This run uses the ASAP7 PDK with modified .lib files. The gates' delay, capacitance and power values were changed, so the results differ from those of the original ASAP7. The other PDK files (.lef, .gds, wire RC) are unchanged.

### src/rtl/alu_pipe_pkg.sv
// rtl/alu_pipe_pkg.sv - opcode encodings and flag bit positions shared by the ALU pipeline
package alu_pipe_pkg;

    localparam logic [2:0] OP_ADD = 3'd0;
    localparam logic [2:0] OP_SUB = 3'd1;
    localparam logic [2:0] OP_AND = 3'd2;
    localparam logic [2:0] OP_OR  = 3'd3;
    localparam logic [2:0] OP_NOT = 3'd4;
    localparam logic [2:0] OP_XOR = 3'd5;
    localparam logic [2:0] OP_SHL = 3'd6;
    localparam logic [2:0] OP_SHR = 3'd7;

    // flags bus is {N,Z,C,V}
    localparam int FLG_N = 3;
    localparam int FLG_Z = 2;
    localparam int FLG_C = 1;
    localparam int FLG_V = 0;

endpackage

### src/rtl/alu_core.sv
// rtl/alu_core.sv - combinational ALU datapath: opcode/a/b to result and {N,Z,C,V}
module alu_core
    import alu_pipe_pkg::*;
#(
    parameter int WIDTH = 8
) (
    input  logic [2:0]       opcode,
    input  logic [WIDTH-1:0] a,
    input  logic [WIDTH-1:0] b,
    output logic [WIDTH-1:0] result,
    output logic [3:0]       flags
);

    localparam int SHW = $clog2(WIDTH);

    logic [SHW-1:0] shamt;
    logic [WIDTH:0] sum;
    logic [WIDTH:0] diff;
    logic [WIDTH:0] shl_w;
    logic [WIDTH:0] shr_w;
    logic           carry;
    logic           ovf;

    assign shamt = b[SHW-1:0];
    assign sum   = {1'b0, a} + {1'b0, b};
    assign diff  = {1'b0, a} - {1'b0, b};
    // One guard bit beside the operand captures the last bit shifted out (0 when shamt is 0).
    assign shl_w = {1'b0, a} << shamt;
    assign shr_w = {a, 1'b0} >> shamt;

    always_comb begin
        result = '0;
        carry  = 1'b0;
        ovf    = 1'b0;
        case (opcode)
            OP_ADD: begin
                result = sum[WIDTH-1:0];
                carry  = sum[WIDTH];
                ovf    = (a[WIDTH-1] == b[WIDTH-1]) && (sum[WIDTH-1] != a[WIDTH-1]);
            end
            OP_SUB: begin
                result = diff[WIDTH-1:0];
                carry  = diff[WIDTH];
                ovf    = (a[WIDTH-1] != b[WIDTH-1]) && (diff[WIDTH-1] != a[WIDTH-1]);
            end
            OP_AND: result = a & b;
            OP_OR:  result = a | b;
            OP_NOT: result = ~a;
            OP_XOR: result = a ^ b;
            OP_SHL: begin
                result = shl_w[WIDTH-1:0];
                carry  = shl_w[WIDTH];
            end
            default: begin
                result = shr_w[WIDTH:1];
                carry  = shr_w[0];
            end
        endcase
    end

    always_comb begin
        flags        = 4'b0000;
        flags[FLG_N] = result[WIDTH-1];
        flags[FLG_Z] = (result == '0);
        flags[FLG_C] = carry;
        flags[FLG_V] = ovf;
    end

endmodule

### src/rtl/alu_pipe.sv
// rtl/alu_pipe.sv - two-stage ALU pipeline with valid/ready handshakes on both sides
module alu_pipe
    import alu_pipe_pkg::*;
#(
    parameter int WIDTH = 8
) (
    input  logic             clk,
    input  logic             rst_n,
    input  logic             in_valid,
    output logic             in_ready,
    input  logic [2:0]       opcode,
    input  logic [WIDTH-1:0] a,
    input  logic [WIDTH-1:0] b,
    output logic             out_valid,
    input  logic             out_ready,
    output logic [WIDTH-1:0] out,
    output logic [3:0]       flags
);

    logic             a_valid;
    logic [2:0]       a_op;
    logic [WIDTH-1:0] a_a;
    logic [WIDTH-1:0] a_b;
    logic             adv_a;
    logic             adv_b;
    logic [WIDTH-1:0] core_res;
    logic [3:0]       core_flg;

    assign adv_b    = !out_valid || out_ready;
    assign adv_a    = !a_valid || adv_b;
    assign in_ready = adv_a;

    // Operand registers load only for a real op, so X on idle inputs never propagates.
    always_ff @(posedge clk or negedge rst_n) begin
        if (!rst_n) begin
            a_valid <= 1'b0;
            a_op    <= OP_ADD;
            a_a     <= '0;
            a_b     <= '0;
        end else if (adv_a) begin
            a_valid <= in_valid;
            if (in_valid) begin
                a_op <= opcode;
                a_a  <= a;
                a_b  <= b;
            end
        end
    end

    alu_core #(.WIDTH(WIDTH)) u_core (
        .opcode (a_op),
        .a      (a_a),
        .b      (a_b),
        .result (core_res),
        .flags  (core_flg)
    );

    always_ff @(posedge clk or negedge rst_n) begin
        if (!rst_n) begin
            out_valid <= 1'b0;
            out       <= '0;
            flags     <= 4'b0000;
        end else if (adv_b) begin
            out_valid <= a_valid;
            if (a_valid) begin
                out   <= core_res;
                flags <= core_flg;
            end
        end
    end

endmodule

### config.mk
export PLATFORM = asap7
export DESIGN_NAME = alu_pipe
export DESIGN_NICKNAME = d
export VERILOG_FILES = /design/src/rtl/alu_pipe_pkg.sv /design/src/rtl/alu_core.sv /design/src/rtl/alu_pipe.sv
export SDC_FILE = /design/constraint.sdc
export NUM_CORES = 1
export LEC_CHECK = 0
export BUFFER_PORTS_ARGS = -buffer_cell BUFx2_ASAP7_75t_R
export CORE_ASPECT_RATIO = 0.9
export CORE_UTILIZATION = 40
export CORNER = TC
export CTS_BUF_LIST = BUFx16f_ASAP7_75t_R
export DETAILED_ROUTE_END_ITERATION = 8
export MAX_ROUTING_LAYER = M5
export PLACE_DENSITY_LB_ADDON = 0.05
export SLEW_MARGIN = 15
export SYNTH_ARGS = -nofsm -noshare
export SYNTH_HDL_FRONTEND = slang
export SYNTH_SLANG_ARGS = --single-unit
export TC_NLDM_LIB_FILES = /design/modified/asap7sc7p5t_AO_RVT_TT_nldm_211120.lib /design/modified/asap7sc7p5t_INVBUF_RVT_TT_nldm_220122.lib /design/modified/asap7sc7p5t_OA_RVT_TT_nldm_211120.lib /design/modified/asap7sc7p5t_SIMPLE_RVT_TT_nldm_211120.lib /design/modified/asap7sc7p5t_SEQ_RVT_TT_nldm_220123.lib
### constraint.sdc
# times in ps, capacitances in fF
create_clock -name clk -period 780 [get_ports clk]
set_input_delay 78 -clock clk [delete_from_list [all_inputs] [get_ports clk]]
set_output_delay 78 -clock clk [all_outputs]
set_load 1 [all_outputs]
### asap7_excerpts/config.mk
# Some lines of asap7/config.mk
# The design's config.mk overrides what is set with ?=.
export DONT_USE_CELLS          = *x1p*_ASAP7* *xp*_ASAP7*
export DONT_USE_CELLS          += SDF* ICG*
export IO_PLACER_H             ?= M4
export IO_PLACER_V             ?= M5
export PLACE_DENSITY ?= 0.60
export MIN_ROUTING_LAYER       ?= M2
export MIN_CLK_ROUTING_LAYER   ?= M4
export MAX_ROUTING_LAYER       ?= M7
### asap7_excerpts/tech.lef
# Some lines of asap7/lef/asap7_tech_1x_201209.lef
LAYER M1
  TYPE ROUTING ;
  DIRECTION VERTICAL ;
  PITCH 0.036 ;
  WIDTH 0.018 ;
END M1
LAYER M2
  TYPE ROUTING ;
  DIRECTION HORIZONTAL ;
  WIDTH 0.018 ;
  PITCH 0.045 0.036 ;
END M2
LAYER M3
  TYPE ROUTING ;
  DIRECTION VERTICAL ;
  PITCH 0.036 ;
  WIDTH 0.018 ;
END M3
LAYER M4
  TYPE ROUTING ;
  DIRECTION HORIZONTAL ;
  PITCH 0.048 ;
  WIDTH 0.024 ;
END M4
LAYER M5
  TYPE ROUTING ;
  DIRECTION VERTICAL ;
  PITCH 0.048 ;
  WIDTH 0.024 ;
END M5
LAYER M6
  TYPE ROUTING ;
  DIRECTION HORIZONTAL ;
  PITCH 0.064 ;
  WIDTH 0.032 ;
END M6
LAYER M7
  TYPE ROUTING ;
  DIRECTION VERTICAL ;
  PITCH 0.064 ;
  WIDTH 0.032 ;
  TYPE ROUTING ;
  DIRECTION VERTICAL ;
END M7
# Some lines of asap7/lef/asap7sc7p5t_28_R_1x_220121a.lef
SITE asap7sc7p5t
  CLASS CORE ;
  SIZE 0.054 BY 0.270 ;
END asap7sc7p5t
### asap7_excerpts/setRC.tcl
# Some lines of asap7/setRC.tcl
# Resistance in kohm and capacitance in fF, per um of wire. Final timing uses extracted values instead.
set_layer_rc -layer M2 -resistance 4.62311E-02 -capacitance 1.84542E-01
set_layer_rc -layer M3 -resistance 3.63251E-02 -capacitance 1.53955E-01
set_layer_rc -layer M4 -resistance 2.03083E-02 -capacitance 1.89434E-01
set_layer_rc -layer M5 -resistance 1.93005E-02 -capacitance 1.71593E-01
set_layer_rc -layer M6 -resistance 1.18619E-02 -capacitance 1.76146E-01
set_layer_rc -layer M7 -resistance 1.25311E-02 -capacitance 1.47030E-01
set_wire_rc -signal -resistance 3.23151E-02 -capacitance 1.73323E-01
set_wire_rc -clock -resistance 5.13971E-02 -capacitance 1.44549E-01
### asap7_excerpts/modified/cells.lib
/* Modified .lib (not the original ASAP7 values) */
/* An excerpt, not the whole library; the values are the modified ones that the flow read. It holds,
   for a selection of cell families, the type with the most total area after synthesis of run 1.
   Some cells of the worst setup path after layout of run 1 are included. Some of that path's arcs
   have their delay table, with only the index points near the path's slews and loads. Of an arc's
   conditions, only those that set its delay on the path are kept. Further tables are examples, with
   their first few index points only. All files have the units and conditions of the first.
   Everything else is left out. */
/* /design/modified/asap7sc7p5t_AO_RVT_TT_nldm_211120.lib (modified) */
library (asap7sc7p5t_AO_RVT_TT_nldm_211120) {
  delay_model : table_lookup;
  capacitive_load_unit (1,ff);
  leakage_power_unit : "1pW";
  time_unit : "1ps";
  voltage_unit : "1V";
  nom_voltage : 0.7;
  lu_table_template (delay_template_7x7_x1) {
    variable_1 : input_net_transition;
    variable_2 : total_output_net_capacitance;
  }
  power_lut_template (power_template_7x7_x1) {
    variable_1 : input_transition_time;
    variable_2 : total_output_net_capacitance;
  }
  cell (AO21x1_ASAP7_75t_R) {
    area : 0.08748;
    leakage_power () {
      value : 228.106;
    }
    pin (Y) {
      direction : output;
      function : "(A1 * A2) + (B)";
      timing () {
        related_pin : "B";
        timing_sense : positive_unate;
        timing_type : combinational;
        when : "(!A1 * A2)";
        cell_fall (delay_template_7x7_x1) {
          index_1 ("10, 20, 40, 80");
          index_2 ("1.44, 2.88");
          values ( \
            "27.872, 33.7145", \
            "30.6899, 36.5421", \
            "35.6034, 41.5506", \
            "42.6547, 48.7887" \
          );
        }
      }
      internal_power () {
        related_pin : "B";
        when : "(!A1 * !A2)";
        rise_power (power_template_7x7_x1) {
          index_1 ("5, 10, 20");
          index_2 ("0.72, 1.44, 2.88");
          values ( \
            "0.107136, 0.111434, 0.114952", \
            "0.102727, 0.106781, 0.110429", \
            "0.0984062, 0.101823, 0.106426" \
          );
        }
      }
    }
    pin (A1) {
      direction : input;
      capacitance : 0.44482;
    }
    pin (A2) {
      direction : input;
      capacitance : 0.456016;
    }
    pin (B) {
      direction : input;
      capacitance : 0.45659;
    }
  }
}
/* /design/modified/asap7sc7p5t_INVBUF_RVT_TT_nldm_220122.lib (modified) */
library (asap7sc7p5t_INVBUF_RVT_TT_nldm_211120) {
  lu_table_template (delay_template_7x7_x1) {
    variable_1 : input_net_transition;
    variable_2 : total_output_net_capacitance;
  }
  cell (BUFx6f_ASAP7_75t_R) {
    area : 0.1458;
    leakage_power () {
      value : 720.319;
    }
    pin (Y) {
      direction : output;
      function : "A";
      timing () {
        related_pin : "A";
        timing_sense : positive_unate;
        timing_type : combinational;
        cell_rise (delay_template_7x7_x1) {
          index_1 ("5, 10");
          index_2 ("2.88, 5.76");
          values ( \
            "25.118, 29.2588", \
            "28.078, 32.2102" \
          );
        }
      }
    }
    pin (A) {
      direction : input;
      capacitance : 0.974325;
    }
  }
  cell (INVx1_ASAP7_75t_R) {
    area : 0.04374;
    leakage_power () {
      value : 85.9468;
    }
    pin (Y) {
      direction : output;
      function : "!A";
      timing () {
        related_pin : "A";
        timing_sense : negative_unate;
        timing_type : combinational;
        cell_rise (delay_template_7x7_x1) {
          index_1 ("40, 80, 160");
          index_2 ("1.44, 2.88");
          values ( \
            "27.9431, 38.1187", \
            "37.9665, 52.2999", \
            "51.7113, 71.6324" \
          );
        }
      }
    }
    pin (A) {
      direction : input;
      capacitance : 0.675722;
    }
  }
}
/* /design/modified/asap7sc7p5t_OA_RVT_TT_nldm_211120.lib (modified) */
library (asap7sc7p5t_OA_RVT_TT_nldm_211120) {
  lu_table_template (delay_template_7x7_x1) {
    variable_1 : input_net_transition;
    variable_2 : total_output_net_capacitance;
  }
  cell (OA21x2_ASAP7_75t_R) {
    area : 0.10206;
    leakage_power () {
      value : 243.616;
    }
    pin (Y) {
      direction : output;
      function : "(A1 * B) + (A2 * B)";
      timing () {
        related_pin : "A1";
        timing_sense : positive_unate;
        timing_type : combinational;
        cell_rise (delay_template_7x7_x1) {
          index_1 ("5, 10");
          index_2 ("1.44, 2.88");
          values ( \
            "31.973, 37.5633", \
            "34.2784, 39.8649" \
          );
        }
      }
    }
    pin (A1) {
      direction : input;
      capacitance : 0.643433;
    }
    pin (A2) {
      direction : input;
      capacitance : 0.678474;
    }
    pin (B) {
      direction : input;
      capacitance : 0.664279;
    }
  }
}
/* /design/modified/asap7sc7p5t_SIMPLE_RVT_TT_nldm_211120.lib (modified) */
library (asap7sc7p5t_SIMPLE_RVT_TT_nldm_211120) {
  lu_table_template (delay_template_7x7_x1) {
    variable_1 : input_net_transition;
    variable_2 : total_output_net_capacitance;
  }
  power_lut_template (power_template_7x7_x1) {
    variable_1 : input_transition_time;
    variable_2 : total_output_net_capacitance;
  }
  cell (AND2x2_ASAP7_75t_R) {
    area : 0.08748;
    leakage_power () {
      value : 200.713;
    }
    pin (Y) {
      direction : output;
      function : "(A * B)";
      timing () {
        related_pin : "A";
        timing_sense : positive_unate;
        timing_type : combinational;
        cell_fall (delay_template_7x7_x1) {
          index_1 ("20, 40");
          index_2 ("1.44, 2.88");
          values ( \
            "47.2805, 53.0686", \
            "59.632, 65.5868" \
          );
        }
      }
    }
    pin (A) {
      direction : input;
      capacitance : 0.536492;
    }
    pin (B) {
      direction : input;
      capacitance : 0.584217;
    }
  }
  cell (FAx1_ASAP7_75t_R) {
    area : 0.20412;
    pin (CON) {
      direction : output;
      function : "(!A * !B) + (!A * !CI) + (!B * !CI)";
      timing () {
        related_pin : "B";
        timing_sense : negative_unate;
        timing_type : combinational;
        when : "(A * !CI)";
        cell_fall (delay_template_7x7_x1) {
          index_1 ("40, 80, 160");
          index_2 ("1.44, 2.88");
          values ( \
            "47.5093, 60.6374", \
            "62.1478, 79.1024", \
            "81.1119, 103.996" \
          );
        }
      }
      timing () {
        related_pin : "CI";
        timing_sense : negative_unate;
        timing_type : combinational;
        when : "(A * !B)";
        cell_fall (delay_template_7x7_x1) {
          index_1 ("40, 80, 160");
          index_2 ("0.72, 1.44, 2.88");
          values ( \
            "37.3956, 45.4087, 58.3906", \
            "48.8477, 59.2851, 76.582", \
            "63.2211, 77.5301, 100.346" \
          );
        }
      }
    }
    pin (SN) {
      direction : output;
      function : "(A * B * !CI) + (A * !B * CI) + (!A * B * CI) + (!A * !B * !CI)";
    }
    pin (A) {
      direction : input;
      capacitance : 1.84523;
    }
    pin (B) {
      direction : input;
      capacitance : 2.01668;
    }
    pin (CI) {
      direction : input;
      capacitance : 1.5094;
    }
  }
  cell (MAJx2_ASAP7_75t_R) {
    area : 0.13122;
    leakage_power () {
      value : 192.708;
    }
    pin (Y) {
      direction : output;
      function : "(A * B) + (A * C) + (B * C)";
    }
    pin (A) {
      direction : input;
      capacitance : 0.603594;
    }
    pin (B) {
      direction : input;
      capacitance : 1.13899;
    }
    pin (C) {
      direction : input;
      capacitance : 0.9686;
    }
  }
  cell (NAND2x1_ASAP7_75t_R) {
    area : 0.08748;
    leakage_power () {
      value : 137.766;
    }
    pin (Y) {
      direction : output;
      function : "(!A) + (!B)";
      timing () {
        related_pin : "A";
        timing_sense : negative_unate;
        timing_type : combinational;
        cell_rise (delay_template_7x7_x1) {
          index_1 ("5, 10, 20");
          index_2 ("0.72, 1.44, 2.88");
          values ( \
            "13.6978, 17.6105, 25.2421", \
            "15.9621, 20.0033, 27.6094", \
            "20.7909, 24.7559, 32.4563" \
          );
        }
      }
      internal_power () {
        related_pin : "B";
        rise_power (power_template_7x7_x1) {
          index_1 ("5, 10");
          index_2 ("0.72, 1.44");
          values ( \
            "0.215223, 0.223785", \
            "0.206756, 0.213464" \
          );
        }
      }
    }
    pin (A) {
      direction : input;
      capacitance : 1.00999;
    }
    pin (B) {
      direction : input;
      capacitance : 1.01014;
    }
  }
  cell (NOR2x1_ASAP7_75t_R) {
    area : 0.08748;
    leakage_power () {
      value : 111.605;
    }
    pin (Y) {
      direction : output;
      function : "(!A * !B)";
      timing () {
        related_pin : "A";
        timing_sense : negative_unate;
        timing_type : combinational;
        cell_rise (delay_template_7x7_x1) {
          index_1 ("5, 10");
          index_2 ("0.72, 1.44, 2.88");
          values ( \
            "17.0929, 22.2601, 32.4394", \
            "19.8621, 25.07, 35.3023" \
          );
        }
      }
    }
    pin (A) {
      direction : input;
      capacitance : 0.881197;
    }
    pin (B) {
      direction : input;
      capacitance : 0.895118;
    }
  }
  cell (OR2x2_ASAP7_75t_R) {
    area : 0.08748;
    leakage_power () {
      value : 213.264;
    }
    pin (Y) {
      direction : output;
      function : "(A) + (B)";
      timing () {
        related_pin : "A";
        timing_sense : positive_unate;
        timing_type : combinational;
        cell_rise (delay_template_7x7_x1) {
          index_1 ("5, 10, 20");
          index_2 ("1.44, 2.88, 5.76");
          values ( \
            "37.754, 44.6382, 56.9531", \
            "41.3538, 48.2705, 60.5911", \
            "48.2251, 55.0525, 67.368" \
          );
        }
      }
    }
    pin (A) {
      direction : input;
      capacitance : 0.481381;
    }
    pin (B) {
      direction : input;
      capacitance : 0.494726;
    }
  }
  cell (TIEHIx1_ASAP7_75t_R) {
    area : 0.04374;
    leakage_power () {
      value : 0.797918;
    }
    pin (H) {
      direction : output;
      function : "1";
    }
  }
  cell (XOR2x2_ASAP7_75t_R) {
    area : 0.16038;
    leakage_power () {
      value : 375.693;
    }
    pin (Y) {
      direction : output;
      function : "(A * !B) + (!A * B)";
      timing () {
        related_pin : "A";
        timing_sense : positive_unate;
        timing_type : combinational;
        when : "!B";
        cell_rise (delay_template_7x7_x1) {
          index_1 ("5, 10");
          index_2 ("1.44, 2.88, 5.76");
          values ( \
            "41.4352, 48.4624, 60.5059", \
            "43.6051, 50.6275, 62.6708" \
          );
        }
      }
    }
    pin (A) {
      direction : input;
      capacitance : 0.95767;
    }
    pin (B) {
      direction : input;
      capacitance : 1.01091;
    }
  }
}
/* /design/modified/asap7sc7p5t_SEQ_RVT_TT_nldm_220123.lib (modified) */
library (asap7sc7p5t_SEQ_RVT_TT_nldm_220123) {
  lu_table_template (delay_template_7x7) {
    variable_1 : input_net_transition;
    variable_2 : total_output_net_capacitance;
  }
  power_lut_template (passive_power_template_7x1) {
    variable_1 : input_transition_time;
  }
  cell (DFFASRHQNx1_ASAP7_75t_R) {
    area : 0.37908;
    leakage_power () {
      value : 314.525;
    }
    pin (QN) {
      direction : output;
      function : "IQN";
      timing () {
        related_pin : "CLK";
        timing_sense : non_unate;
        timing_type : rising_edge;
        cell_fall (delay_template_7x7) {
          index_1 ("10, 20, 40");
          index_2 ("0.72, 1.44, 2.88");
          values ( \
            "83.2028, 92.1812, 106.176", \
            "88.3732, 97.354, 111.352", \
            "97.0865, 106.078, 120.08" \
          );
        }
      }
    }
    pin (CLK) {
      direction : input;
      capacitance : 0.398093;
      internal_power () {
        when : "(!D * !RESETN * !SETN * !QN)";
        rise_power (passive_power_template_7x1) {
          index_1 ("5, 10");
          values ( \
            "0.440573, 0.435778" \
          );
        }
      }
    }
    pin (D) {
      direction : input;
      capacitance : 0.483044;
    }
    pin (RESETN) {
      direction : input;
      capacitance : 0.636219;
    }
    pin (SETN) {
      direction : input;
      capacitance : 0.928327;
    }
    ff (IQN,IQNN) {
      clear : "!SETN";
      clocked_on : "CLK";
      next_state : "!D";
      preset : "!RESETN";
    }
  }
}
The following results are with the modified .lib, not the original.
# Use of the excerpt's cells after synthesis of run 1
# synth_cells_by_type
lib_cell,n,area_um2
DFFASRHQNx1,32,12.131
AO21x1,45,3.937
NAND2x1,36,3.149
NOR2x1,31,2.712
OA21x2,18,1.837
AND2x2,20,1.750
MAJx2,12,1.575
BUFx6f,10,1.458
INVx1,31,1.356
XOR2x2,8,1.283
OR2x2,14,1.225
FAx1,4,0.816
TIEHIx1,1,0.044
types not in the excerpt (28),116,13.574
total,378,46.846

# Worst setup path after layout of run 1, arc by arc
# Extracted parasitics: loads include the wires, and delays are computed at the effective capacitance, not at the whole load.
# layout_path_start
kind,reg-to-reg
launch_clock_arrival_ps,69.6
# layout_arcs
lib_cell,pins,edges,input_wire_delay_ps,input_transition_ps,fanout,load_cap_fF,cell_delay_ps
DFFASRHQNx1,CLK->QN,rise->fall,0.0,16.4,2,1.85,99.4
INVx2,A->Y,fall->rise,0.1,47.9,11,10.77,54.6
FAx1,B->CON,rise->fall,0.9,77.4,2,1.98,67.4
INVx1,A->Y,fall->rise,0.2,75.9,1,1.58,38.3
FAx1,CI->CON,rise->fall,0.1,44.4,2,2.40,55.8
MAJx2,C->Y,fall->fall,0.1,103.4,1,0.52,69.4
AO21x1,B->Y,fall->fall,0.0,20.4,3,2.34,34.3
AND2x2,A->Y,fall->fall,0.2,26.4,1,0.49,47.4
AO222x2,A2->Y,fall->fall,0.0,15.0,1,0.43,47.6
AO221x1,A1->Y,fall->fall,0.0,15.9,2,1.92,40.7
AOI211x1,B->Y,fall->rise,0.3,23.6,1,0.76,19.5
AND4x1,D->Y,rise->rise,0.1,23.5,1,0.61,59.3
AO32x1,A3->Y,rise->rise,0.1,26.5,1,0.56,28.8
# layout_path_end
t_arrival_ps,734.2
required_time_ps,823.6
path_slack_ps,89.4

The following results are with the modified .lib, not the original.
==> summary.txt, run 1 <==
Placed design
  • Number of I/O port buffers: 36
  • Routability congestion estimate from global placement: 0.6475
  • HPWL Detailed: 820 um
  • Placed cell count: 494

Timing
  • Fmax achieved: 1448 MHz
  • Post-layout min period: about 690 ps
  • Tcrit/Tclk final: between 80% and 90%
  • Rel. slew slack: 31.61%
  • Final Skew: 3.006 ps
  • Setup total negative slack: 0 ps
  • Final hold viol count: 0
  • Setup repair after global routing missed its margin: false
  • Count of endpoints failing setup in the final report: 0
  • Final worst hold slack: 29.70 ps
  • Transition time at the pin with the least slew margin: 218.8 ps
  • Number of slew-limit violations in the final report: 0

Setup path
  • Setup crit start kind: register
  • CP Data Arrival Time: 734 ps
  • Master of the slowest instance on the critical path: DFFASRHQNx1
  • Crit-path cells: INVx2 -> FAx1 -> INVx1 -> FAx1 -> MAJx2 -> AO21x1 -> AND2x2 -> AO222x2 -> AO221x1 -> AOI211x1 -> AND4x1 -> AO32x1
  • Delay of the slowest cell on the worst path: 99 ps
  • Crit path top cell by count: FAx1
  • Kind of cell adding the most delay to the critical path: adder cells
  • Crit Path Max Fanout: 11
  • Worst Path Class, Setup: reg -> reg
  • Data required time at the worst endpoint: 824 ps
  • Worst setup EP type: register
  • Buffers plus inverters on the worst setup path: 2

Logic synthesis
  • Gate count of the mapped netlist: 378
  • Main flop type after synthesis: DFFASRHQNx1
  • Proportion of synthesized flip-flops having asynchronous set or reset: 100.0%
  • Register area share after synthesis: about a quarter
  • Synthesis-stage register bit count: 32
  • Count of different cell masters after synthesis: 41
  • Netlist area before placement: 46.85 sq um
  • Syn avg cell area: 0.1239 sq um
  • Synthesis Warnings: 1

Status
  • Status: completed

Cells and area
  • Count of non-filler cells in the finished layout: roughly 500
  • Fillers: approximately 630
  • Antenna cell count: 0
  • Synth-to-Final Area Change: 11.02%
  • Final Util: between 40% and 50%
  • Proportion of layout cells with a drive suffix above 1: between 30% and 40%
  • Final nets: 454

Pwr
  • Peak supply drop: about 0.0015 V
  • Power Internal: 235.0 uW
  • Switching power share of the total: 29.73%
  • Power per cell area: 6433 nW/um^2
  • Combinational group share of total power: 45.4%
  • Flop pwr share: a little under a third
  • Static leakage: 52.95 nW
  • Total Power Consumption: approximately 330 uW
  • Switching power total: 99.46 uW
  • Clock power frac: 24.1%

Drt
  • Wire length after detailed routing: 1065 um
  • Post-route ant nets: 0
  • Drt wl/cell: around 2.1 um
  • Initial DRC Count: 82
  • DRC violation count after routing: 0
  • Vias per Instance: 6.880
  • Total via count in the routed design: 3454
  • First-pass iteration count of the detailed router: 3

Clocking
  • Clk sink count: 32
  • Clock insertion delay at the later pin of the skew report: 70 ps
  • Maximum buffer depth of the clock tree: 2
  • Clk root buf: BUFx16f
  • Clock transition at the registers of the reported paths: 16 ps
  • Number of gates given a new drive strength after cts: 0
  • Hold_buf cts: 0
  • Number of buffers created by CTS: 5
  • CTS tree: done
  • Post-CTS Setup Repair Bufs: 0
  • # H-tree levels: 2

Global routing
  • Maximum number of pins on one net before global-route repair: 33
  • Overall overflow remaining after global route: 0
  • Wire length of the first global-routing pass: 1684 um
  • Number of global-route vias before repair: 3186
  • Global routing usage summed across all routing layers: 10.71%

Die
  • Die span in x: 13.41 um
  • Height of the die: 12.27 um
  • Starting Density: 41.35%
  • Core ar.: 113.3 sq um
  • Top Ports: 37
  • Die area: roughly 160 sq um
  • Row cnt: 37

Worst hold path
  • Worst hold path type: in -> async

Flow run
  • Maximum capacitance violations: 0
-- layout make-up --
type | count | area [sq um] | share of cell area [%]
Clock buffer | 5 | 1.604 | 3.084
Tap cell | 74 | 2.158 | 4.149
Multi-Input combinational cell | 276 | 29.48 | 56.69
Timing Repair Buffer | 46 | 3.499 | 6.728
Sequential cell | 32 | 12.13 | 23.32
Tie cell | 32 | 1.400 | 2.691
Inverter | 34 | 1.531 | 2.944
Clock inverter | 3 | 0.2041 | 0.3925
-- final timing paths --
path | from | endpoint | cells after the start | slack, ps
max | a_b[1] | flags[2] | 12 | 89
min | rst_n | out[2] | 1 | 30
max reg2reg | a_b[1] | flags[2] | 12 | 89
min reg2reg | out[3] | out[3] | 1 | 85
max in group asynchronous | rst_n | a_a[1] | 1 | 692
min in group clk | opcode[1] | a_op[1] | 2 | 33
-- power groups by stage --
| stage | combinational [mW] | sequential, mW | clock, mW |
|---|---|---|---|
| 2_1_floorplan | 0.144 | 0.0954 | 0 |
| 3_3_place_gp | 0.152 | 0.104 | 0 |
| 3_5_place_dp | 0.152 | 0.104 | 0 |
| 4_1_cts | 0.152 | 0.102 | 0.0819 |
| 5_1_grt | 0.159 | 0.103 | 0.0838 |
| 6_report | 0.152 | 0.102 | 0.0806 |
-- placed cells by master (no fill, tap or decap), drive strengths merged, types with 18 or more instances in the layout --
| cell | count |
|---|---|
| AND2 | 20 |
| AO21 | 45 |
| BUF | 51 |
| DFFASRHQN | 32 |
| INV | 37 |
| NAND2 | 36 |
| NOR2 | 32 |
| OA21 | 18 |
| TIEHI | 32 |
-- metal layers --
layer | up-vias | global-route usage [%] | wire, um
M6 | 0 | - | 0
M2 | 1918 | 19.43 | 448
M7 | - | - | 0
M3 | 159 | 15.95 | 515
M1 | 1358 | - | -
M5 | 0 | 1.562 | 18
M4 | 19 | 3.131 | 84
-- flip-flops by register name (all words and copies together), names as in the netlist --
signal	flops
a_valid	1
a_b	8
a_a	8
a_op	3
out	8
flags	3
out_valid	1
-- synth_stat cells (9+ instances only) --
library cell	n	share of area, %
AO21x1	45	8.4
NAND2x1	36	6.7
DFFASRHQNx1	32	26
INVx1	31	2.9
NOR2x1	31	5.8
AND2x2	20	3.7
OA21x2	18	3.9
BUFx2	17	2.6
OA211x2	14	3.5
OR2x2	14	2.6
MAJx2	12	3.4
BUFx6f	10	3.1
AO221x1	9	2.8
-- stage by stage --
| step | instance area, sq um | setup slack (ps) |
|---|---|---|
| 6_report | 52.01 | 89.43 |
| 5_1_grt | 52.01 | 64.60 |
| 4_1_cts | 52.01 | 90.98 |
| 3_5_place_dp | 50.20 | 88.39 |
| 3_3_place_gp | 50.20 | 95.51 |
| 2_1_floorplan | 48.20 | 12.54 |
-- worst reg2reg max path, stage by stage (launching register included) --
cell and delay (ps):
DFFASRHQNx1 99, INVx2 55, FAx1 68, INVx1 38, FAx1 56, MAJx2 70, AO21x1 34, AND2x2 48
AO222x2 48, AO221x1 41, AOI211x1 20, AND4x1 59, AO32x1 29
-- logic make-up after synthesis --
logic type      after synthesis  share of synthesized area, %
compound gates              122                         29.35
xor+xnor                     14                         4.824
fa+ha+maj                    16                         5.104
buf+inv                      69                         11.08
flops                        32                         25.89
other cells                   1                       0.09337
simple gates                124                         23.65
No activity file was read; power rests on OpenSTA's default activity.
==> run 2: changes to the inputs <==
--- a/config.mk
+++ b/config.mk
@@ -6,7 +6,7 @@
 export NUM_CORES = 1
 export LEC_CHECK = 0
 export BUFFER_PORTS_ARGS = -buffer_cell BUFx2_ASAP7_75t_R
-export CORE_ASPECT_RATIO = 0.9
+export CORE_ASPECT_RATIO = 0.6
 export CORE_UTILIZATION = 40
 export CORNER = TC
 export CTS_BUF_LIST = BUFx16f_ASAP7_75t_R
The following results are with the modified .lib, not the original.
==> summary.txt, run 2 (synthesis gave the netlist of run 1 again) <==
Status
  • Status: completed

Timing
  • Count of endpoints failing setup in the final report: 0 (unchanged)
  • Rel. slew slack: 28.22% (-3.4 points)
  • Number of slew-limit violations in the final report: 0 (unchanged)
  • Final hold viol count: 0 (unchanged)
  • Transition time at the pin with the least slew margin: 229.7 ps (+10.85 ps)
  • Setup repair after global routing missed its margin: false
  • Setup total negative slack: 0 ps (unchanged)
  • Post-layout min period: 722.0 ps (+31.45 ps)
  • Tcrit/Tclk final: 92.57% (+4.0 points)
  • Fmax achieved: 1385 MHz (-4.4%)
  • Worst Setup Slack, final: 57.98 ps (-31.45 ps)
  • Final Skew: 3.220 ps (+0.2138 ps)
  • Final worst hold slack: 33.51 ps (+3.803 ps)

Die
  • Starting Density: 41.51% (+0.16 points)
  • Core ar.: 112.8 sq um (-0.39%)
  • Row cnt: 30 (-19%)
  • Top Ports: 37 (unchanged)
  • Die span in x: 15.97 um (+19%)
  • Height of the die: 10.38 um (-15%)
  • Die area: 165.8 sq um (+0.84%)

Setup path
  • Setup crit start kind: register
  • Worst Path Class, Setup: reg -> reg
  • Worst setup EP type: register
  • Crit path top cell by count: FAx1
  • Reg-to-reg critical path endpoint: flags[2]
  • Delay of the slowest cell on the worst path: 124 ps (+25 ps)
  • Crit Path Max Fanout: 7 (-4)
  • CP Data Arrival Time: 764 ps (+30 ps)
  • Master of the slowest instance on the critical path: DFFASRHQNx1
  • Data required time at the worst endpoint: 822 ps (about the same)
  • Crit-path cells: NOR2x1 -> FAx1 -> INVx1 -> FAx1 -> MAJx2 -> AO21x1 -> AND2x2 -> AO222x2 -> AO221x1 -> AOI211x1 -> AND4x1 -> AO32x1
  • Worst Reg2Reg Path Length in Cells: 12 (unchanged)
  • R2r setup slk: 58 ps (-31 ps)
  • Startpoint of the lowest-slack register-to-register path: a_a[0]

Placed design
  • HPWL Detailed: 847.7 um (+3.4%)
  • Setup Slack @ Placement: 60.38 ps (-28.01 ps)
  • Placed cell count: 480 (-2.8%)
  • Routability congestion estimate from global placement: 0.6465 (-0.15%)
  • Number of I/O port buffers: 36 (unchanged)

Cells and area
  • Synth-to-Final Area Change: 10.05%
  • Fillers: 621 (-1.3%)
  • Area of the multi-input gates: 29.48 sq um (unchanged)
  • Most common cell after layout, fill and taps aside: AO21x1
  • Antenna cell count: 0 (unchanged)
  • Area of all sequential standard cells: 12.13 sq um (unchanged)
  • Most frequent cells in the layout: 45 x AO21x1, 36 x NAND2x1, 36 x BUFx2
  • Proportion of layout cells with a drive suffix above 1: 36.21% (-0.23 points)
  • Biggest registers after layout: a_a x8, a_b x8, out x8
  • Count of non-filler cells in the finished layout: 488 (-2.8%)
  • Final nets: 454 (unchanged)

Clocking
  • Number of gates given a new drive strength after cts: 0 (unchanged)
  • CTS tree: done
  • Hold_buf cts: 0 (unchanged)
  • Clk root buf: BUFx16f
  • Post-CTS Setup Repair Bufs: 0 (unchanged)
  • Number of buffers created by CTS: 5 (unchanged)
  • # H-tree levels: 2 (unchanged)
  • Clock transition at the registers of the reported paths: 17 ps (about the same)
  • Maximum buffer depth of the clock tree: 2 (unchanged)
  • Clk sink count: 32 (unchanged)
  • Clock insertion delay at the later pin of the skew report: 70 ps (about the same)

Worst hold path
  • Worst hold path type: in -> reg
  • Hold Path Sink: a_b[2]
  • Cell depth of the worst min-delay path: 2
  • Hold_sp: b[2]

Global routing
  • Number of global-route vias before repair: 3192 (+0.19%)
  • Global routing usage summed across all routing layers: 10.59% (-0.12 points)
  • Overall overflow remaining after global route: 0 (unchanged)
  • Maximum number of pins on one net before global-route repair: 33 (unchanged)
  • Wire length of the first global-routing pass: 1735 um (+3.0%)

Pwr
  • Static leakage: 52.83 nW (-0.24%)
  • Total Power Consumption: 335.8 uW (+0.38%)
  • Peak supply drop: 0.002236 V (+44%)
  • Power per cell area: 6514 nW/um^2 (+1.3%)

Drt
  • Vias per Instance: 7.527 (+9.4%)
  • Post-route ant nets: 0 (unchanged)
  • DRC violation count after routing: 0 (unchanged)
  • Total via count in the routed design: 3673 (+6.3%)
  • Initial DRC Count: 120 (+46%)
  • Wire length after detailed routing: 1113 um (+4.5%)
  • First-pass iteration count of the detailed router: 4 (+1)
  • Drt wl/cell: 2.281 um (+7.5%)

Flow run
  • Maximum capacitance violations: 0 (unchanged)
-- run 2: how the worst max path moves through the flow --
| stage | start | end | slack (ps) | cells past startpoint |
|---|---|---|---|---|
| finish | a_a[0] | flags[2] | 58 | 12 |
| global route | a_a[0] | flags[2] | 36 | 12 |
| CTS | a_a[0] | flags[2] | 62 | 12 |
| detailed placement | a_a[0] | flags[2] | 60 | 12 |
| global placement | a_a[0] | flags[2] | 74 | 12 |
| floorplan | a_b[0] | flags[2] | 13 | 16 |
-- run 2: worst max-delay path: cells and delay by family (launching register included) --
kind	cells	cell delay, ps
and+or+nand+nor	3	169
buffers and inverters	1	38
AOI/OAI and AO/OA	5	172
DFF	1	124
adders and majority gates	3	190
-- run 2: through the flow --
step	utilization (%)	instance area (sq um)
after global routing	45.68	51.55
after detailed placement	44.12	49.79
after global placement	44.12	49.79
after floorplan	-	48.20
final	45.68	51.55
after CTS	45.68	51.55
-- run 2: final cells by class --
cell class                 instances  share of cell area [%]
clock buffer                       5                   3.111
clock inverter                     3                  0.3111
inverter                          34                   2.969
multi-input combinational        276                   57.18
sequential                        32                   23.53
tap                               60                   3.394
tie                               32                   2.715
timing repair buffer              46                   6.787
-- run 2: power breakdown --
| group | switching (mW) | leakage, nW | internal, mW |
|---|---|---|---|
| combinational | 0.0675 | 42.0 | 0.0862 |
| sequential | 0.0129 | 6.15 | 0.0893 |
| clock | 0.0205 | 4.72 | 0.0594 |
| total | 0.101 | 52.8 | 0.235 |
-- run 2: routing by layer --
layer / routed length, um / up-vias / global-route usage (%)
M1: - / 1356 / -
M2: 528 / 2012 / 23.30
M3: 437 / 275 / 12.71
M4: 133 / 30 / 3.130
M5: 12 / 0 / 0.8456
M6: 0 / 0 / -
M7: 0 / - / -
==> run 3: changes to the inputs <==
--- a/config.mk
+++ b/config.mk
@@ -16,5 +16,8 @@
 export SLEW_MARGIN = 15
 export SYNTH_ARGS = -nofsm -noshare
 export SYNTH_HDL_FRONTEND = slang
+export SYNTH_HIERARCHICAL = 1
+export SYNTH_MINIMUM_KEEP_SIZE = 0
 export SYNTH_SLANG_ARGS = --single-unit
 export TC_NLDM_LIB_FILES = /design/modified/asap7sc7p5t_AO_RVT_TT_nldm_211120.lib /design/modified/asap7sc7p5t_INVBUF_RVT_TT_nldm_220122.lib /design/modified/asap7sc7p5t_OA_RVT_TT_nldm_211120.lib /design/modified/asap7sc7p5t_SIMPLE_RVT_TT_nldm_211120.lib /design/modified/asap7sc7p5t_SEQ_RVT_TT_nldm_220123.lib
+export TNS_END_PERCENT = 1
The following results are with the modified .lib, not the original.
==> summary.txt, run 3 <==
Global routing
  • Number of global-route vias before repair: 3551 (+11%)
  • Overall overflow remaining after global route: 0 (unchanged)
  • Maximum number of pins on one net before global-route repair: 34 (+3.0%)
  • Global routing usage summed across all routing layers: 10.60% (+0.013 points)
  • Wire length of the first global-routing pass: 1849 um (+6.6%)

Die
  • Row cnt: 32 (+6.7%)
  • Height of the die: 10.76 um (+3.6%)
  • Die area: 178.4 sq um (+7.6%)
  • Die span in x: 16.59 um (+3.9%)
  • Starting Density: 40.72% (-0.79 points)
  • Top Ports: 37 (unchanged)
  • Core ar.: 125.5 sq um (+11%)

Timing
  • Final hold viol count: 0 (unchanged)
  • Post-layout min period: 758.5 ps (+36.50 ps)
  • Fmax achieved: 1318 MHz (-4.8%)
  • Count of endpoints failing setup in the final report: 0 (unchanged)
  • Worst Setup Slack, final: 21.48 ps (-36.50 ps)
  • Rel. slew slack: 29.74% (+1.5 points)
  • Setup total negative slack: 0 ps (unchanged)
  • Transition time at the pin with the least slew margin: 224.8 ps (-4.860 ps)
  • Setup repair after global routing missed its margin: true
  • Number of slew-limit violations in the final report: 0 (unchanged)
  • Tcrit/Tclk final: 97.25% (+4.7 points)
  • Final Skew: 3.554 ps (+0.3343 ps)

Clocking
  • CTS tree: done
  • Hold_buf cts: 0 (unchanged)
  • Clk sink count: 33 (+3.1%)
  • Clock insertion delay at the later pin of the skew report: 70 ps (about the same)
  • Maximum buffer depth of the clock tree: 2 (unchanged)
  • Clock transition at the registers of the reported paths: 16 ps (about the same)
  • Clk root buf: BUFx16f
  • Number of buffers created by CTS: 5 (unchanged)
  • # H-tree levels: 2 (unchanged)

Pwr
  • Peak supply drop: 0.001565 V (-30%)
  • Static leakage: 63.15 nW (+20%)
  • Power per cell area: 6216 nW/um^2 (-4.6%)

Drt
  • Initial DRC Count: 123 (+2.5%)
  • DRC violation count after routing: 0 (unchanged)
  • Wire length after detailed routing: 1179 um (+5.9%)
  • Total via count in the routed design: 4088 (+11%)
  • Post-route ant nets: 0 (unchanged)
  • Vias per Instance: 7.248 (-3.7%)
  • Drt wl/cell: 2.090 um (-8.3%)
  • First-pass iteration count of the detailed router: 4 (unchanged)

Worst hold path
  • Worst hold path type: in -> reg
  • Cell depth of the worst min-delay path: 2 (unchanged)

Cells and area
  • Most common cell after layout, fill and taps aside: INVx1
  • Proportion of layout cells with a drive suffix above 1: 40.60% (+4.4 points)
  • Summed area of non-filler cells in the final layout: 58.47 sq um (+13%)
  • Biggest registers after layout: a_a x8, a_b x8, out x8
  • Most frequent cells in the layout: 61 x INVx1, 36 x BUFx2, 35 x BUFx3, 34 x AO21x1
  • Synth-to-Final Area Change: 14.41%
  • Final nets: 525 (+16%)
  • Antenna cell count: 0 (unchanged)

Status
  • Status: completed

Setup path
  • CP Data Arrival Time: 818 ps (+54 ps)
  • Worst Path Class, Setup: reg -> reg
  • Setup crit start kind: register
  • Crit Path Max Fanout: 4 (-3)
  • Data required time at the worst endpoint: 840 ps (+18 ps)
  • Worst Reg2Reg Path Length in Cells: 15 (+3)
  • Worst setup EP type: register

Placed design
  • HPWL Detailed: 940.5 um (+11%)
  • DP Area: 56.25 sq um (+13%)
  • Number of I/O port buffers: 36 (unchanged)
  • Routability congestion estimate from global placement: 0.6417 (-0.74%)
  • Setup Slack @ Placement: -6.472 ps (-66.85 ps)

Logic synthesis
  • Largest cells by area after synthesis: DFFASRHQNx1 24%, AO21x1 5.8%, INVx1 5.5%
  • Syn avg cell area: 0.1194 sq um (-3.7%)
  • Leading cell types by count after synthesis: 64 x INVx1, 34 x AO21x1, 33 x DFFASRHQNx1
  • Main flop type after synthesis: DFFASRHQNx1
  • Proportion of synthesized flip-flops having asynchronous set or reset: 100.0% (unchanged)
  • Gate count of the mapped netlist: 428 (+13%)
  • Largest area contributor in the synthesized netlist: DFFASRHQNx1
  • Share of the synthesized area in the top cell type: 24.48% (-1.4 points)
  • Count leader, synth: INVx1
  • Synthesis-stage register bit count: 33 (+3.1%)
  • Register area share after synthesis: 24.48% (-1.4 points)
  • Synthesis Warnings: 33 (+32)
  • Netlist area before placement: 51.10 sq um (+9.1%)
  • Count of different cell masters after synthesis: 41 (unchanged)

Flow run
  • Maximum capacitance violations: 0 (unchanged)
==> run 3: cell types whose count changed after synthesis, moves of 6 or more <==
cell     delta
OR2x2       -6
INVx1      +33
OA21x2      +6
OR3x1      +17
BUFx2      +11
NAND2x1    -17
AO21x2     +10
AO21x1     -11
OA211x2     +7
AOI22x1     -6
BUFx6f      -7
==> run 3: routing by layer <==
layer	vias up	track usage, %	wire [um]
M6	0	-	0
M2	2264	22.52	584
M4	22	2.236	101
M3	226	13.66	474
M5	0	1.344	18
M1	1576	-	-
M7	-	-	0
==> run 3: cell families (layout without fill, tap and decap cells) <==
kind of cell / Yosys count / in the layout / synth area share [%]
adders and majority gates: 17 / 17 / 4.793
DFF: 33 / 33 / 24.48
AOI/OAI and AO/OA: 139 / 139 / 32.38
xor gates and xnor gates: 13 / 13 / 4.080
and+or+nand+nor: 122 / 122 / 21.80
other: 1 / 33 / 0.08559
buffers and inverters: 103 / 143 / 12.38
==> run 3: cell type report <==
class	count	area [sq um]
inverters	64	2.872
tie cells	33	1.443
fillers	731	67.04
well taps	64	1.866
flip-flops and latches	33	12.51
clock buffers	5	1.604
repair buffers	71	5.686
clock inverters	3	0.1458
multi-input cells	291	32.34
==> run 3: worst paths after layout <==
path / start / end / slack, ps
max: a_b[0] / flags[2] / 21
min: a[3] / a_a[3] / 33
max reg2reg: a_b[0] / flags[2] / 21
min reg2reg: out[6] / out[6] / 114
max in group asynchronous: rst_n / a_b[0] / 689
min in group asynchronous: rst_n / flags[3] / 34
==> run 3: metrics by stage <==
stage | hold slack, ps | cells | total power, mW | util (%)
finish | 33.12 | 564 | 0.3634 | 46.58
global route | 31.70 | 564 | 0.3747 | 46.58
CTS | 31.11 | 560 | 0.3620 | 46.22
detailed placement | 111.5 | 552 | 0.2827 | 44.82
global placement | 111.1 | 552 | 0.2834 | 44.82
floorplan | 45.41 | 460 | 0.2564 | -
==> run 3: where the power goes <==
group | internal [mW] | leakage [nW] | total [mW] | switching (mW)
Clock | 0.0593 | 4.67 | 0.0795 | 0.0202
Combinational | 0.101 | 52.1 | 0.185 | 0.0836
Sequential | 0.0937 | 6.38 | 0.0989 | 0.00523
==> run 3: worst max-delay path, cell delays in order (launching register included) <==
cell         delay [ps]
DFFASRHQNx1          98
INVx2                31
NAND2x2              25
INVx2                17
FAx1                 46
INVx1                36
FAx1                 53
INVx1                34
MAJx2                58
OA21x2               34
OA222x2              55
XOR2x2               70
AOI221x1             29
AND5x2               65
OR3x1                61
OA21x2               36
==> run 3: repair_timing <==
item                       in CTS  in global routing
setup endpoints to repair       1                  1
cloned                          0                  0
setup buffers                   0                  4
pin swaps                       1                  7
resized for setup               1                  4
